===== config.mk =====
export PLATFORM = ihp-sg13g2
export DESIGN_NAME = imm_field_decode_stage
export DESIGN_NICKNAME = d
export VERILOG_FILES = /design/src/rtl/riscv_decode_pkg.sv /design/src/rtl/imm_field_mux.sv /design/src/rtl/imm_field_decode_stage.sv
export SDC_FILE = /design/constraint.sdc
export NUM_CORES = 1
export LEC_CHECK = 0
export BUFFER_PORTS_ARGS = -buffer_cell sg13g2_buf_2
export CORE_ASPECT_RATIO = 1.75
export CORE_MARGIN = 25
export CORE_UTILIZATION = 40
export CTS_CLUSTER_SIZE = 8
export DETAILED_ROUTE_END_ITERATION = 10
export GPL_TIMING_DRIVEN = 0
export PLACE_DENSITY = 0.81
export SLEW_MARGIN = 15
export SYNTH_ARGS = -nofsm -noshare
export SYNTH_HDL_FRONTEND = slang
export SYNTH_SLANG_ARGS = --single-unit

===== constraint.sdc =====
create_clock -name clk -period 0.9 [get_ports clk]
set_input_delay 0.18 -clock clk [delete_from_list [all_inputs] [get_ports clk]]
set_output_delay 0.18 -clock clk [all_outputs]
set_load 0.02 [all_outputs]

===== src/rtl/riscv_decode_pkg.sv =====
// -----------------------------------------------------------------------------
// riscv_decode_pkg
// Shared decode definitions for the RV32 front end: major opcode values,
// the instruction-format enum and the immediate width driven to the
// 12->32 sign extender.
// -----------------------------------------------------------------------------
package riscv_decode_pkg;

   localparam int XLEN  = 32;
   localparam int IMM_W = 12;

   // Major opcodes (instr[6:0])
   localparam logic [6:0] OP_LOAD   = 7'h03;
   localparam logic [6:0] OP_IMM    = 7'h13;
   localparam logic [6:0] OP_STORE  = 7'h23;
   localparam logic [6:0] OP_BRANCH = 7'h63;
   localparam logic [6:0] OP_LUI    = 7'h37;
   localparam logic [6:0] OP_AUIPC  = 7'h17;
   localparam logic [6:0] OP_JAL    = 7'h6F;
   localparam logic [6:0] OP_JALR   = 7'h67;
   localparam logic [6:0] OP_SYSTEM = 7'h73;
   localparam logic [6:0] OP_REG    = 7'h33;

   typedef enum logic [2:0] {
      FMT_R    = 3'd0,
      FMT_I    = 3'd1,
      FMT_S    = 3'd2,
      FMT_B    = 3'd3,
      FMT_U    = 3'd4,
      FMT_J    = 3'd5,
      FMT_NONE = 3'd6
   } fmt_t;

endpackage : riscv_decode_pkg


===== src/rtl/imm_field_mux.sv =====
// -----------------------------------------------------------------------------
// imm_field_mux
// Purely combinational: classifies an instruction word by opcode and
// reassembles its 12-bit immediate (I/S/B) or 20-bit upper immediate (U).
// J-type, R-type and unknown opcodes present imm12 = 0.
//
// Ports
//   i_instr  in   32     instruction word
//   o_fmt    out  fmt_t  decoded format
//   o_imm12  out  IMM_W  immediate for the sign extender, sign bit at [11]
//   o_imm20  out  20     instr[31:12] for U-type, else 0
// -----------------------------------------------------------------------------
module imm_field_mux
   import riscv_decode_pkg::*;
(
   input  logic [31:0]      i_instr,
   output fmt_t             o_fmt,
   output logic [IMM_W-1:0] o_imm12,
   output logic [19:0]      o_imm20
);

   always_comb begin
      // NOTE: every output gets a default before the case so no path leaves
      // one unassigned, which would otherwise infer a latch.
      o_fmt   = FMT_NONE;
      o_imm12 = '0;
      o_imm20 = '0;
      case (i_instr[6:0])
         OP_LOAD, OP_IMM, OP_JALR, OP_SYSTEM: begin
            o_fmt   = FMT_I;
            o_imm12 = i_instr[31:20];
         end
         OP_STORE: begin
            o_fmt   = FMT_S;
            o_imm12 = {i_instr[31:25], i_instr[11:7]};
         end
         OP_BRANCH: begin
            // Branch offset bits [12:1]; bit 0 is implicitly zero.
            o_fmt   = FMT_B;
            o_imm12 = {i_instr[31], i_instr[7], i_instr[30:25], i_instr[11:8]};
         end
         OP_LUI, OP_AUIPC: begin
            o_fmt   = FMT_U;
            o_imm20 = i_instr[31:12];
         end
         OP_JAL: o_fmt = FMT_J;
         OP_REG: o_fmt = FMT_R;
         default: o_fmt = FMT_NONE;
      endcase
   end

endmodule : imm_field_mux


===== src/rtl/imm_field_decode_stage.sv =====
// -----------------------------------------------------------------------------
// imm_field_decode_stage
// One-deep decode pipeline register sitting in front of the 12->32 sign
// extender. Accepts an instruction/PC pair behind a valid/ready handshake,
// decodes format and immediate combinationally on the way in, and holds the
// registered fields until downstream consumes them. A new instruction can be
// loaded in the same cycle the held one is consumed (1 instr/cycle).
//
// Optional feature: define DECODE_ILLEGAL_CHECK_EN to flag unknown opcodes
// and non-32-bit encodings (instr[1:0] != 2'b11) on out_illegal. Without it
// out_illegal is tied low.
//
// Ports
//   clk, reset          rising-edge clock, synchronous active-high reset
//   in_valid/in_ready   upstream handshake (in_ready is combinational)
//   in_instr, in_pc     fetched instruction and its PC
//   flush               drop the held instruction, block loading this cycle
//   out_valid/out_ready downstream handshake
//   out_pc .. out_funct7  registered PC and raw instruction fields
//   out_fmt             decoded format (FMT_NONE after reset)
//   out_imm12           immediate to the extender
//   out_imm20           U-type upper immediate
//   out_illegal         illegal-encoding flag (feature-dependent)
// -----------------------------------------------------------------------------
module imm_field_decode_stage
   import riscv_decode_pkg::*;
#(
   parameter int XLEN  = riscv_decode_pkg::XLEN,
   parameter int IMM_W = riscv_decode_pkg::IMM_W
)(
   input  logic             clk,
   input  logic             reset,
   input  logic             in_valid,
   output logic             in_ready,
   input  logic [XLEN-1:0]  in_instr,
   input  logic [XLEN-1:0]  in_pc,
   input  logic             flush,
   output logic             out_valid,
   input  logic             out_ready,
   output logic [XLEN-1:0]  out_pc,
   output logic [6:0]       out_opcode,
   output logic [4:0]       out_rd,
   output logic [4:0]       out_rs1,
   output logic [4:0]       out_rs2,
   output logic [2:0]       out_funct3,
   output logic [6:0]       out_funct7,
   output fmt_t             out_fmt,
   output logic [IMM_W-1:0] out_imm12,
   output logic [19:0]      out_imm20,
   output logic             out_illegal
);

   fmt_t             w_fmt;
   logic [IMM_W-1:0] w_imm12;
   logic [19:0]      w_imm20;
   logic             w_load;

   logic             r_valid;
   logic [XLEN-1:0]  r_pc;
   logic [6:0]       r_opcode;
   logic [4:0]       r_rd;
   logic [4:0]       r_rs1;
   logic [4:0]       r_rs2;
   logic [2:0]       r_funct3;
   logic [6:0]       r_funct7;
   fmt_t             r_fmt;
   logic [IMM_W-1:0] r_imm12;
   logic [19:0]      r_imm20;

   imm_field_mux u_imm_field_mux (
      .i_instr (in_instr),
      .o_fmt   (w_fmt),
      .o_imm12 (w_imm12),
      .o_imm20 (w_imm20)
   );

   // The slot is free when empty or being drained this cycle; flush blocks
   // loading so the discarded path can't slip an instruction in.
   assign in_ready = !flush && (!r_valid || out_ready);
   assign w_load   = in_valid && in_ready;

   always_ff @(posedge clk) begin
      // NOTE: state registers use non-blocking assignments so every register
      // samples pre-edge values regardless of statement order.
      if (reset) begin
         r_valid  <= 1'b0;
         r_pc     <= '0;
         r_opcode <= '0;
         r_rd     <= '0;
         r_rs1    <= '0;
         r_rs2    <= '0;
         r_funct3 <= '0;
         r_funct7 <= '0;
         r_fmt    <= FMT_NONE;
         r_imm12  <= '0;
         r_imm20  <= '0;
      end else if (flush) begin
         r_valid <= 1'b0;
      end else if (w_load) begin
         r_valid  <= 1'b1;
         r_pc     <= in_pc;
         r_opcode <= in_instr[6:0];
         r_rd     <= in_instr[11:7];
         r_rs1    <= in_instr[19:15];
         r_rs2    <= in_instr[24:20];
         r_funct3 <= in_instr[14:12];
         r_funct7 <= in_instr[31:25];
         r_fmt    <= w_fmt;
         r_imm12  <= w_imm12;
         r_imm20  <= w_imm20;
      end else if (out_ready) begin
         // Drained with nothing behind it: data fields keep their last value.
         r_valid <= 1'b0;
      end
   end

   assign out_valid  = r_valid;
   assign out_pc     = r_pc;
   assign out_opcode = r_opcode;
   assign out_rd     = r_rd;
   assign out_rs1    = r_rs1;
   assign out_rs2    = r_rs2;
   assign out_funct3 = r_funct3;
   assign out_funct7 = r_funct7;
   assign out_fmt    = r_fmt;
   assign out_imm12  = r_imm12;
   assign out_imm20  = r_imm20;

`ifdef DECODE_ILLEGAL_CHECK_EN
   logic w_illegal;
   logic r_illegal;

   assign w_illegal = (w_fmt == FMT_NONE) || (in_instr[1:0] != 2'b11);

   always_ff @(posedge clk) begin
      if (reset || flush) begin
         r_illegal <= 1'b0;
      end else if (w_load) begin
         r_illegal <= w_illegal;
      end
   end

   assign out_illegal = r_illegal;
`else
   assign out_illegal = 1'b0;
`endif

endmodule : imm_field_decode_stage

# Word level (Yosys, flattened, before mapping)
# Cells that the tools add are included.
[op_classes]
muxes = 5
reduce_logical = 10
eq_ne = 10
bitwise = 1
[ops]
columns = ["operator", "n"]
rows = [
  ["12-bit one-hot mux with 3 select lines", 1],
  ["7-bit equality test (second input constant)", 4],
  ["7-bit by 6-bit equality test with 1-bit output (second input constant)", 3],
  ["20-bit two-way mux", 1],
  ["3-bit one-hot mux with 6 select lines", 1],
  ["7-bit by 5-bit equality test with 1-bit output (second input constant)", 2],
  ["7-bit by 2-bit equality test with 1-bit output (second input constant)", 1],
  ["2-bit OR reduction", 2],
  ["4-bit OR reduction", 1],
  ["1-bit logical AND", 2],
  ["1-bit logical NOT", 2],
  ["1-bit two-way mux", 2],
  ["2-bit AND reduction", 1],
  ["2-bit nonzero test", 1],
  ["1-bit logical OR", 1],
  ["1-bit inverter", 1],
]
[totals]
input_bits = 69
wordCells = 37
register_bits = 100
output_inout_bits = 102

# Depth between registers and ports, before layout
# Gate-level depths: netlist of run 1.
[logic_depth]
ltp_word = 5
ltp_mapped = 6
mapped_depth_nobuf = 4

# Modules after synthesis
# Synthesis of run 1 repeated with hierarchy kept, for this count alone.
[unflattened]
cells_unflattened = 536
hier_area_um2 = 10000.9
[by_module_without_submodules]
columns = ["module", "seq_area_each_um2", "area_per_inst_um2", "instances", "cells_each"]
rows = [
  ["imm_field_decode_stage", 4898.9, 9092.0, 1, 439],
  ["imm_field_mux", 0.0, 909.0, 1, 97],
]

# Worst setup path after synthesis of run 1
# OpenSTA, ideal clock, no wires.
[synth_path]
path_type = "register -> register"
from = "register r_valid, in the netlist out_valid"
to = "register r_imm20[10], in the netlist out_imm20[10]"
required_time_ps = 778
period_less_slack_ps = 931
stages_incl_launch_ff = 6
t_arrival_ps = 809
path_buffers = 1
setup_ps = 122
setup_slack_ps = -31
cell_sequence = "dfrbpq_1 -> nor2b_2 -> nor4_2 -> buf_8 -> a22oi_1 -> nor2_1"
[synth_via]
elab_chain_len = 5
[synth_rtl]
columns = ["element", "line_no", "rtl"]
rows = [
  ["from (decl)", "imm_field_decode_stage.sv:58", "logic r_valid;"],
  ["from (signal assigned)", "imm_field_decode_stage.sv:86", "r_valid <= 1'b0;"],
  ["from (signal assigned)", "imm_field_decode_stage.sv:98", "r_valid <= 1'b0;"],
  ["from (signal assigned)", "imm_field_decode_stage.sv:100", "r_valid <= 1'b1;"],
  ["1-bit logical NOT", "imm_field_decode_stage.sv:79", "assign in_ready = !flush && (!r_valid || out_ready);"],
  ["1-bit logical OR", "imm_field_decode_stage.sv:79", ""],
  ["1-bit logical AND", "imm_field_decode_stage.sv:79", ""],
  ["1-bit logical AND", "imm_field_decode_stage.sv:80", "assign w_load = in_valid && in_ready;"],
  ["2-bit AND reduction (no source line)", "-", ""],
  ["to (signal assigned)", "imm_field_decode_stage.sv:110", "r_imm20 <= w_imm20;"],
  ["to (decl)", "imm_field_decode_stage.sv:68", "logic [19:0] r_imm20;"],
]
# Every way passes these cells.
# A chain may end at the register's enable or synchronous reset.

# Worst setup path in the final report of run 1
[layout_path]
from = "register r_valid, in the netlist out_valid"
to = "register r_opcode[5], in the netlist out_opcode[5]"
[layout_via]
elab_chain_len = 5
[layout_rtl]
columns = ["element", "line_no", "rtl"]
rows = [
  ["1-bit logical NOT", "imm_field_decode_stage.sv:79", ""],
  ["1-bit logical OR", "imm_field_decode_stage.sv:79", ""],
  ["1-bit logical AND", "imm_field_decode_stage.sv:79", ""],
  ["1-bit logical AND", "imm_field_decode_stage.sv:80", ""],
  ["2-bit AND reduction (no source line)", "-", ""],
  ["to (signal assigned)", "imm_field_decode_stage.sv:102", "r_opcode <= in_instr[6:0];"],
  ["to (decl)", "imm_field_decode_stage.sv:60", "logic [6:0] r_opcode;"],
]
# Every way passes these cells.

==> metrics, run 1 <==
most instantiated cells after synthesis nand2_1 (121), dfrbpq_1 (100), a21oi_1 (70); vias in the first global route 4537; first-pass GRT wire length 35400 um; CTS buffer count 17; Seq cells post-synth 100; First DRT Iteration DRCs 279; Multi-input gate area 0.00348 mm2; I/O Pins 171; H-tree levels 4; sequential fraction of the synthesis area 0.584; Register Area 0.00490 mm2; All-Layer GR Usage 0.0855; sw frac 0.179; Netlist Area Pre-Place 0.00838 mm2; WS Path Type flop to flop; internal power 9.45 mW; post-DP HPWL 19700 um; Worst slew margin 0.840; DRC 0; Hold Crit Start flush; final hold violations 0; initial antenna violation count 0; Inserted Diodes 0; die width 159 um; Worst Tran Pin Value 0.402 ns; Req. time, crit path 1.06 ns; HP Class input port to flop; failing checks max-fanout violations, negative setup slack; Yosys Warn Count 1; n_taps 0; Max clock buf depth 2; Port Buffers 168; power after layout 11.5 mW; Yosys top cell by area dfrbpq_1; max-fanout violation count 1; ratio of final minimum period to clock period 1.14; P_leak 563 nW; site row count 50; largest net degree at the start of global routing 17; Pwr Density 856 mW/mm2; Starting Density 0.407; Net Switching 2.06 mW; hold buffers post-CTS 0; Final min period 1.03 ns; Peak Freq 0.971 GHz; setup repair after global routing missed its margin true; Comb pwr share 0.104; Clk pin slew, worst setup/hold paths 0.03 ns; total of fill cells in the finished design 1017; clock share of power 0.355; layout cell share with drive strength beyond 1 0.462; worst-path maximum fanout 8; count leader, synth nand2_1; Setup Skew 0.00323 ns; TritonCTS clock tree built; DRT Pass-1 Iters 4; arrival time worst endpoint 1.19 ns; Setup TNS Final -6.24 ns; Flop pwr share 0.541; Die Y 242 um; via count 4506; die area 0.0385 mm2; # nets final 891; ys flop type dfrbpq_1; final worst slack -0.130 ns; Non-Filler Instances 832; syn_area_per_cell 17.7 um2; GPL Wtd Cong 0.568; Pins Over Slew Limit 0; total grt overflow 0; max cap viols 0; worst reg2reg path startpoint out_valid$_SDFFE_PP0P_; top cell type's share of synthesized area 0.584; synth-to-layout area growth 60.3%; DR vias/cell 5.42; Cells after DPL 775; Core ar. 0.0206 mm2; count of final setup violators 85; routed wire length 25200 um; CP startpoint out_valid$_SDFFE_PP0P_; status finished, violations left; peak supply drop 19.2 mV; synthesized netlist cell count 475; WL/cell 30.3 um; Sink Count 100; Routed Antenna Nets 0; synth top area cells dfrbpq_1 (58%), nand2_1 (10%), a21oi_1 (7.6%), a22oi_1 (3.6%), nor2_1 (3.5%); endpoint type of the worst setup path flop; CP startpoint kind flop; Distinct cells, synth 35; CTS Root Cell buf_8; worst skew pair latency 0.30 ns
final cells by class:
cell class	count	share of cell area
plain buffers	34	0.0520
clock inverters	12	0.00486
inverters	10	0.00405
repair buffers	230	0.206
multi-input cells	328	0.259
flip-flops and latches	100	0.365
clock buffers	17	0.0558
tie cells	101	0.0545
registers in the layout (all words and copies together) (netlist names):
name / count
out_imm20: 20
out_pc: 32
out_imm12: 12
out_funct3: 3
out_funct7: 7
out_valid: 1
out_rs1: 5
out_opcode: 7
out_rd: 5
out_rs2: 5
out_fmt: 3
layer usage:
| metal | vias to the layer above | global-route usage | wire length [um] |
|---|---|---|---|
| Metal1 | 2289 | - | - |
| Metal2 | 2084 | 0.235 | 13900 |
| Metal3 | 133 | 0.120 | 10100 |
| Metal4 | 0 | 0 | 1150 |
| Metal5 | - | 0 | 0 |
metrics by stage:
stage               setup WS, ns  area, um2   util  hold WS [ns]
detailed placement        -0.706      10900  0.528         0.287
floorplan                -0.0162       9110      -         0.239
global route              -0.179      13400  0.653        0.0290
finish                    -0.130      13400  0.653        0.0455
global placement          -0.236      10600  0.516         0.285
CTS                       -0.125      12900  0.627        0.0271
repair_timing:
action                                  CTS  global route
gates resized for setup                 159            71
pin swaps                                60            50
setup buffers                            27            12
endpoints found under the setup margin   99            98
gates cloned                              0             0
worst max-delay path: stages, from the launching register on:
cell	delay [ns]
dfrbpq_2	0.19
nor2b_2	0.19
nor2_2	0.09
buf_8	0.09
buf_16	0.08
buf_16	0.08
buf_16	0.08
nand2_2	0.04
a21oi_2	0.06
power by group through the flow:
stage | clock network (mW) | registers, mW | logic, mW
floorplan | 0 | 6.35 | 0.367
global placement | 0 | 6.27 | 0.800
detailed placement | 0 | 6.28 | 0.851
CTS | 4.15 | 6.22 | 1.08
global route | 4.29 | 6.24 | 1.28
finish | 4.08 | 6.23 | 1.20
placed cells by master (no fill, tap or decap), types with 2 or more instances in the layout:
master / Yosys / final
a21oi_1: 70 / 18
a21oi_2: 0 / 52
a221oi_1: 5 / 5
a22oi_1: 28 / 28
and3_1: 5 / 5
buf_1: 15 / 34
buf_16: 0 / 37
buf_2: 0 / 180
buf_4: 9 / 6
buf_8: 11 / 24
dfrbpq_1: 100 / 99
inv_1: 10 / 22
mux2_1: 4 / 4
nand2_1: 121 / 61
nand2_2: 1 / 61
nand2b_1: 11 / 11
nand3b_1: 2 / 2
nand4_1: 2 / 2
nor2_1: 41 / 31
nor2_2: 1 / 11
nor2b_2: 2 / 2
nor3_1: 8 / 5
nor3_2: 1 / 4
nor4_2: 3 / 3
o21ai_1: 12 / 12
tiehi: 1 / 100
cell families after synthesis:
kind of cell	synth area share
simple gates	0.200
other cells	0.00173
mux	0.0110
xor+xnor	0.00173
buf+inv	0.0660
flops	0.584
compound gates	0.135
worst paths after layout:
| kind | endpoint | slack, ns | depth (start not counted) |
|---|---|---|---|
| min reg2reg | out_pc[26]$_SDFFE_PP0P_ | 0.29 | 2 |
| max reg2reg | out_opcode[5]$_SDFFE_PP0P_ | -0.13 | 8 |
| max | out_opcode[5]$_SDFFE_PP0P_ | -0.13 | 8 |
| min | out_valid$_SDFFE_PP0P_ | 0.05 | 2 |
No activity file was read; power rests on OpenSTA's default activity.
==> run 2: changes to the inputs <==
--- a/config.mk
+++ b/config.mk
@@ -6,13 +6,15 @@
 export NUM_CORES = 1
 export LEC_CHECK = 0
 export BUFFER_PORTS_ARGS = -buffer_cell sg13g2_buf_2
+export CELL_PAD_IN_SITES_DETAIL_PLACEMENT = 2
+export CELL_PAD_IN_SITES_GLOBAL_PLACEMENT = 2
 export CORE_ASPECT_RATIO = 1.75
 export CORE_MARGIN = 25
-export CORE_UTILIZATION = 40
+export CORE_UTILIZATION = 30
 export CTS_CLUSTER_SIZE = 8
 export DETAILED_ROUTE_END_ITERATION = 10
 export GPL_TIMING_DRIVEN = 0
-export PLACE_DENSITY = 0.81
+export PLACE_DENSITY = 0.91
 export SLEW_MARGIN = 15
 export SYNTH_ARGS = -nofsm -noshare
 export SYNTH_HDL_FRONTEND = slang
==> run 2 against run 1 <==
  * The run still ends with max-fanout violations, negative setup slack unresolved
  * Combinational power up 10%
  * Sequential share of layout area fell by 1.1 points
  * Final cell count increased by 1.6%
  * Highest routed layer unchanged
  * Global-route usage shrank 0.54 points
  * Critical endpoint is now in_ready
  * Cell area increased by 3.2%
  * Sequential cell count did not move
  * Critical path depth decreased by 4
==> metrics, run 2 (same netlist as run 1, synthesis figures left out) <==
worst-path maximum fanout 6 (was 8); ratio of final minimum period to clock period 1.21 (was 1.14); peak supply drop 20.0 mV (was 19.2 mV); clock share of power 0.355 (about the same); worst skew pair latency 0.30 ns (about the same); Net Switching 2.19 mW (was 2.06 mW); # nets final 904 (was 891); H-tree levels 4 (unchanged); Req. time, crit path 0.72 ns (was 1.06 ns); final hold violations 0 (unchanged); via count 4572 (was 4506); Port Buffers 168 (unchanged); Core ar. 0.0276 mm2 (was 0.0206 mm2); busiest grt layer Metal2 (unchanged); final worst slack -0.186 ns (was -0.130 ns); Pins Over Slew Limit 0 (unchanged); max FFs per register 32 (unchanged); Non-Filler Instances 845 (was 832); most common cell after layout, fill and taps aside buf_2 (unchanged); most frequent cells in the layout buf_2 (173), tiehi (100), dfrbpq_1 (99) (was buf_2 (180), tiehi (100), dfrbpq_1 (99)); post-DP HPWL 22100 um (was 19700 um); largest net degree at the start of global routing 17 (unchanged); Peak Freq 0.921 GHz (was 0.971 GHz); post-place setup slack -0.806 ns (was -0.706 ns); Starting Density 0.304 (was 0.407); Setup Skew 0.0112 ns (was 0.00323 ns); Metal2 WL 17300 um (was 13900 um); Multi-input gate area 0.00354 mm2 (was 0.00348 mm2); I/O Pins 171 (unchanged); total of fill cells in the finished design 1736 (was 1017); GPL Wtd Cong 0.549 (was 0.568); die area 0.0478 mm2 (was 0.0385 mm2); routed wire length 29400 um (was 25200 um); CTS buffer count 17 (unchanged); failing checks max-fanout violations, negative setup slack (unchanged); P_leak 955 nW (was 563 nW); Cells after DPL 775 (unchanged); count of final setup violators 100 (was 85); Clk pin slew, worst setup/hold paths 0.03 ns (about the same); Comb pwr share 0.113 (was 0.104); site row count 58 (was 50); Pwr Density 845 mW/mm2 (was 856 mW/mm2); Metal2 GRT Util 0.225 (was 0.235); Routed Antenna Nets 0 (unchanged); power after layout 11.7 mW (was 11.5 mW); max cap viols 0 (unchanged); Worst slew margin 0.850 (was 0.840); DR WL Metal4 740 um (was 1150 um); Worst Tran Pin Value 0.377 ns (was 0.402 ns); Die Y 271 um (was 242 um); TritonCTS clock tree built (unchanged); Sink Count 100 (unchanged); HP Class input port to flop (unchanged); max-fanout violation count 1 (unchanged); layout cell share with drive strength beyond 1 0.473 (was 0.462); Final min period 1.09 ns (was 1.03 ns); vias in the first global route 4921 (was 4537); WL/cell 34.8 um (was 30.3 um); Metal3 WL 11400 um (was 10100 um); All-Layer GR Usage 0.0801 (was 0.0855); global-route track usage on Metal3 0.107 (was 0.120); status finished, violations left (unchanged); initial antenna violation count 0 (unchanged); DRC 0 (unchanged); n_taps 0 (unchanged); Register Area 0.00490 mm2 (unchanged); Flop pwr share 0.532 (was 0.541); Max clock buf depth 2 (unchanged); sw frac 0.187 (was 0.179); WS Path Type flop to primary output (was flop to flop); DRT Pass-1 Iters 4 (unchanged); Inserted Diodes 0 (unchanged); First DRT Iteration DRCs 241 (was 279); Metal4 usage 0.00140 (was 0); CP startpoint kind flop (unchanged); DR vias/cell 5.41 (was 5.42); die width 176 um (was 159 um); arrival time worst endpoint 0.91 ns (was 1.19 ns); internal power 9.52 mW (was 9.45 mW); CTS Root Cell buf_8 (unchanged); synth-to-layout area growth 65.4% (was 60.3%); endpoint type of the worst setup path primary output (was flop); total grt overflow 0 (unchanged); first-pass GRT wire length 40900 um (was 35400 um); setup repair after global routing missed its margin true (unchanged)
==> run 2: cell types whose count changed in the layout (fill, tap and decap cells not counted), sizes merged <==
cell / previous run / this run
buf: 281 / 284
dlygate4sd3: 0 / 10
==> run 2: layer usage <==
metal   share of wire  vias to the layer above
Metal3           0.39                       49
Metal2           0.59                     2199
Metal5              0                        -
Metal1              -                     2324
Metal4          0.025                        0
==> run 2: what timing repair did <==
action                                  in CTS  in global routing
resized for setup                          212                 61
setup buffers                               29                  9
pin swaps                                   87                 56
hold endpoints to repair                     1                  9
endpoints found under the setup margin     100                100
hold buffers                                 1                  9
==> run 2: worst max-delay path: stages, from the launching register on <==
cell and delay (ns):
dfrbpq_2 0.20, nor2b_2 0.18, buf_1 0.11, nor2_2 0.04, buf_8 0.08
==> run 2: stage by stage <==
stage / utilization / setup TNS [ns] / hold WS, ns / instance area (um2)
after floorplan: - / -0.324 / 0.239 / 9110
after global placement: 0.386 / -24.80 / 0.285 / 10600
after detailed placement: 0.394 / -59.16 / 0.288 / 10900
after CTS: 0.484 / -10.28 / 0.0109 / 13300
after global routing: 0.503 / -20.43 / -0.00422 / 13900
final: 0.503 / -11.96 / 0.0483 / 13900
==> run 2: worst paths after layout <==
check / startpoint / end / slack [ns] / cells past startpoint
setup / recovery: out_valid$_SDFFE_PP0P_ / in_ready / -0.19 / 4
hold / removal: in_pc[17] / out_pc[17]$_SDFFE_PP0P_ / 0.05 / 3
setup reg to reg: out_valid$_SDFFE_PP0P_ / out_imm20[19]$_SDFFE_PP0P_ / -0.16 / 7
hold reg to reg: out_imm12[2]$_SDFFE_PP0P_ / out_imm12[2]$_SDFFE_PP0P_ / 0.29 / 2
==> run 2: layout make-up <==
class | count | share of cell area
multi-input cells | 328 | 0.255
inverters | 10 | 0.00392
repair buffers | 247 | 0.235
flip-flops and latches | 100 | 0.353
tie cells | 101 | 0.0529
clock buffers | 17 | 0.0540
plain buffers | 30 | 0.0409
clock inverters | 12 | 0.00471
==> run 2: power by group through the flow <==
stage	clock [mW]	combinational, mW	sequential, mW
floorplan	0	0.367	6.35
global placement	0	0.821	6.27
detailed placement	0	0.884	6.28
CTS	4.25	1.21	6.22
global route	4.43	1.43	6.23
finish	4.16	1.32	6.23
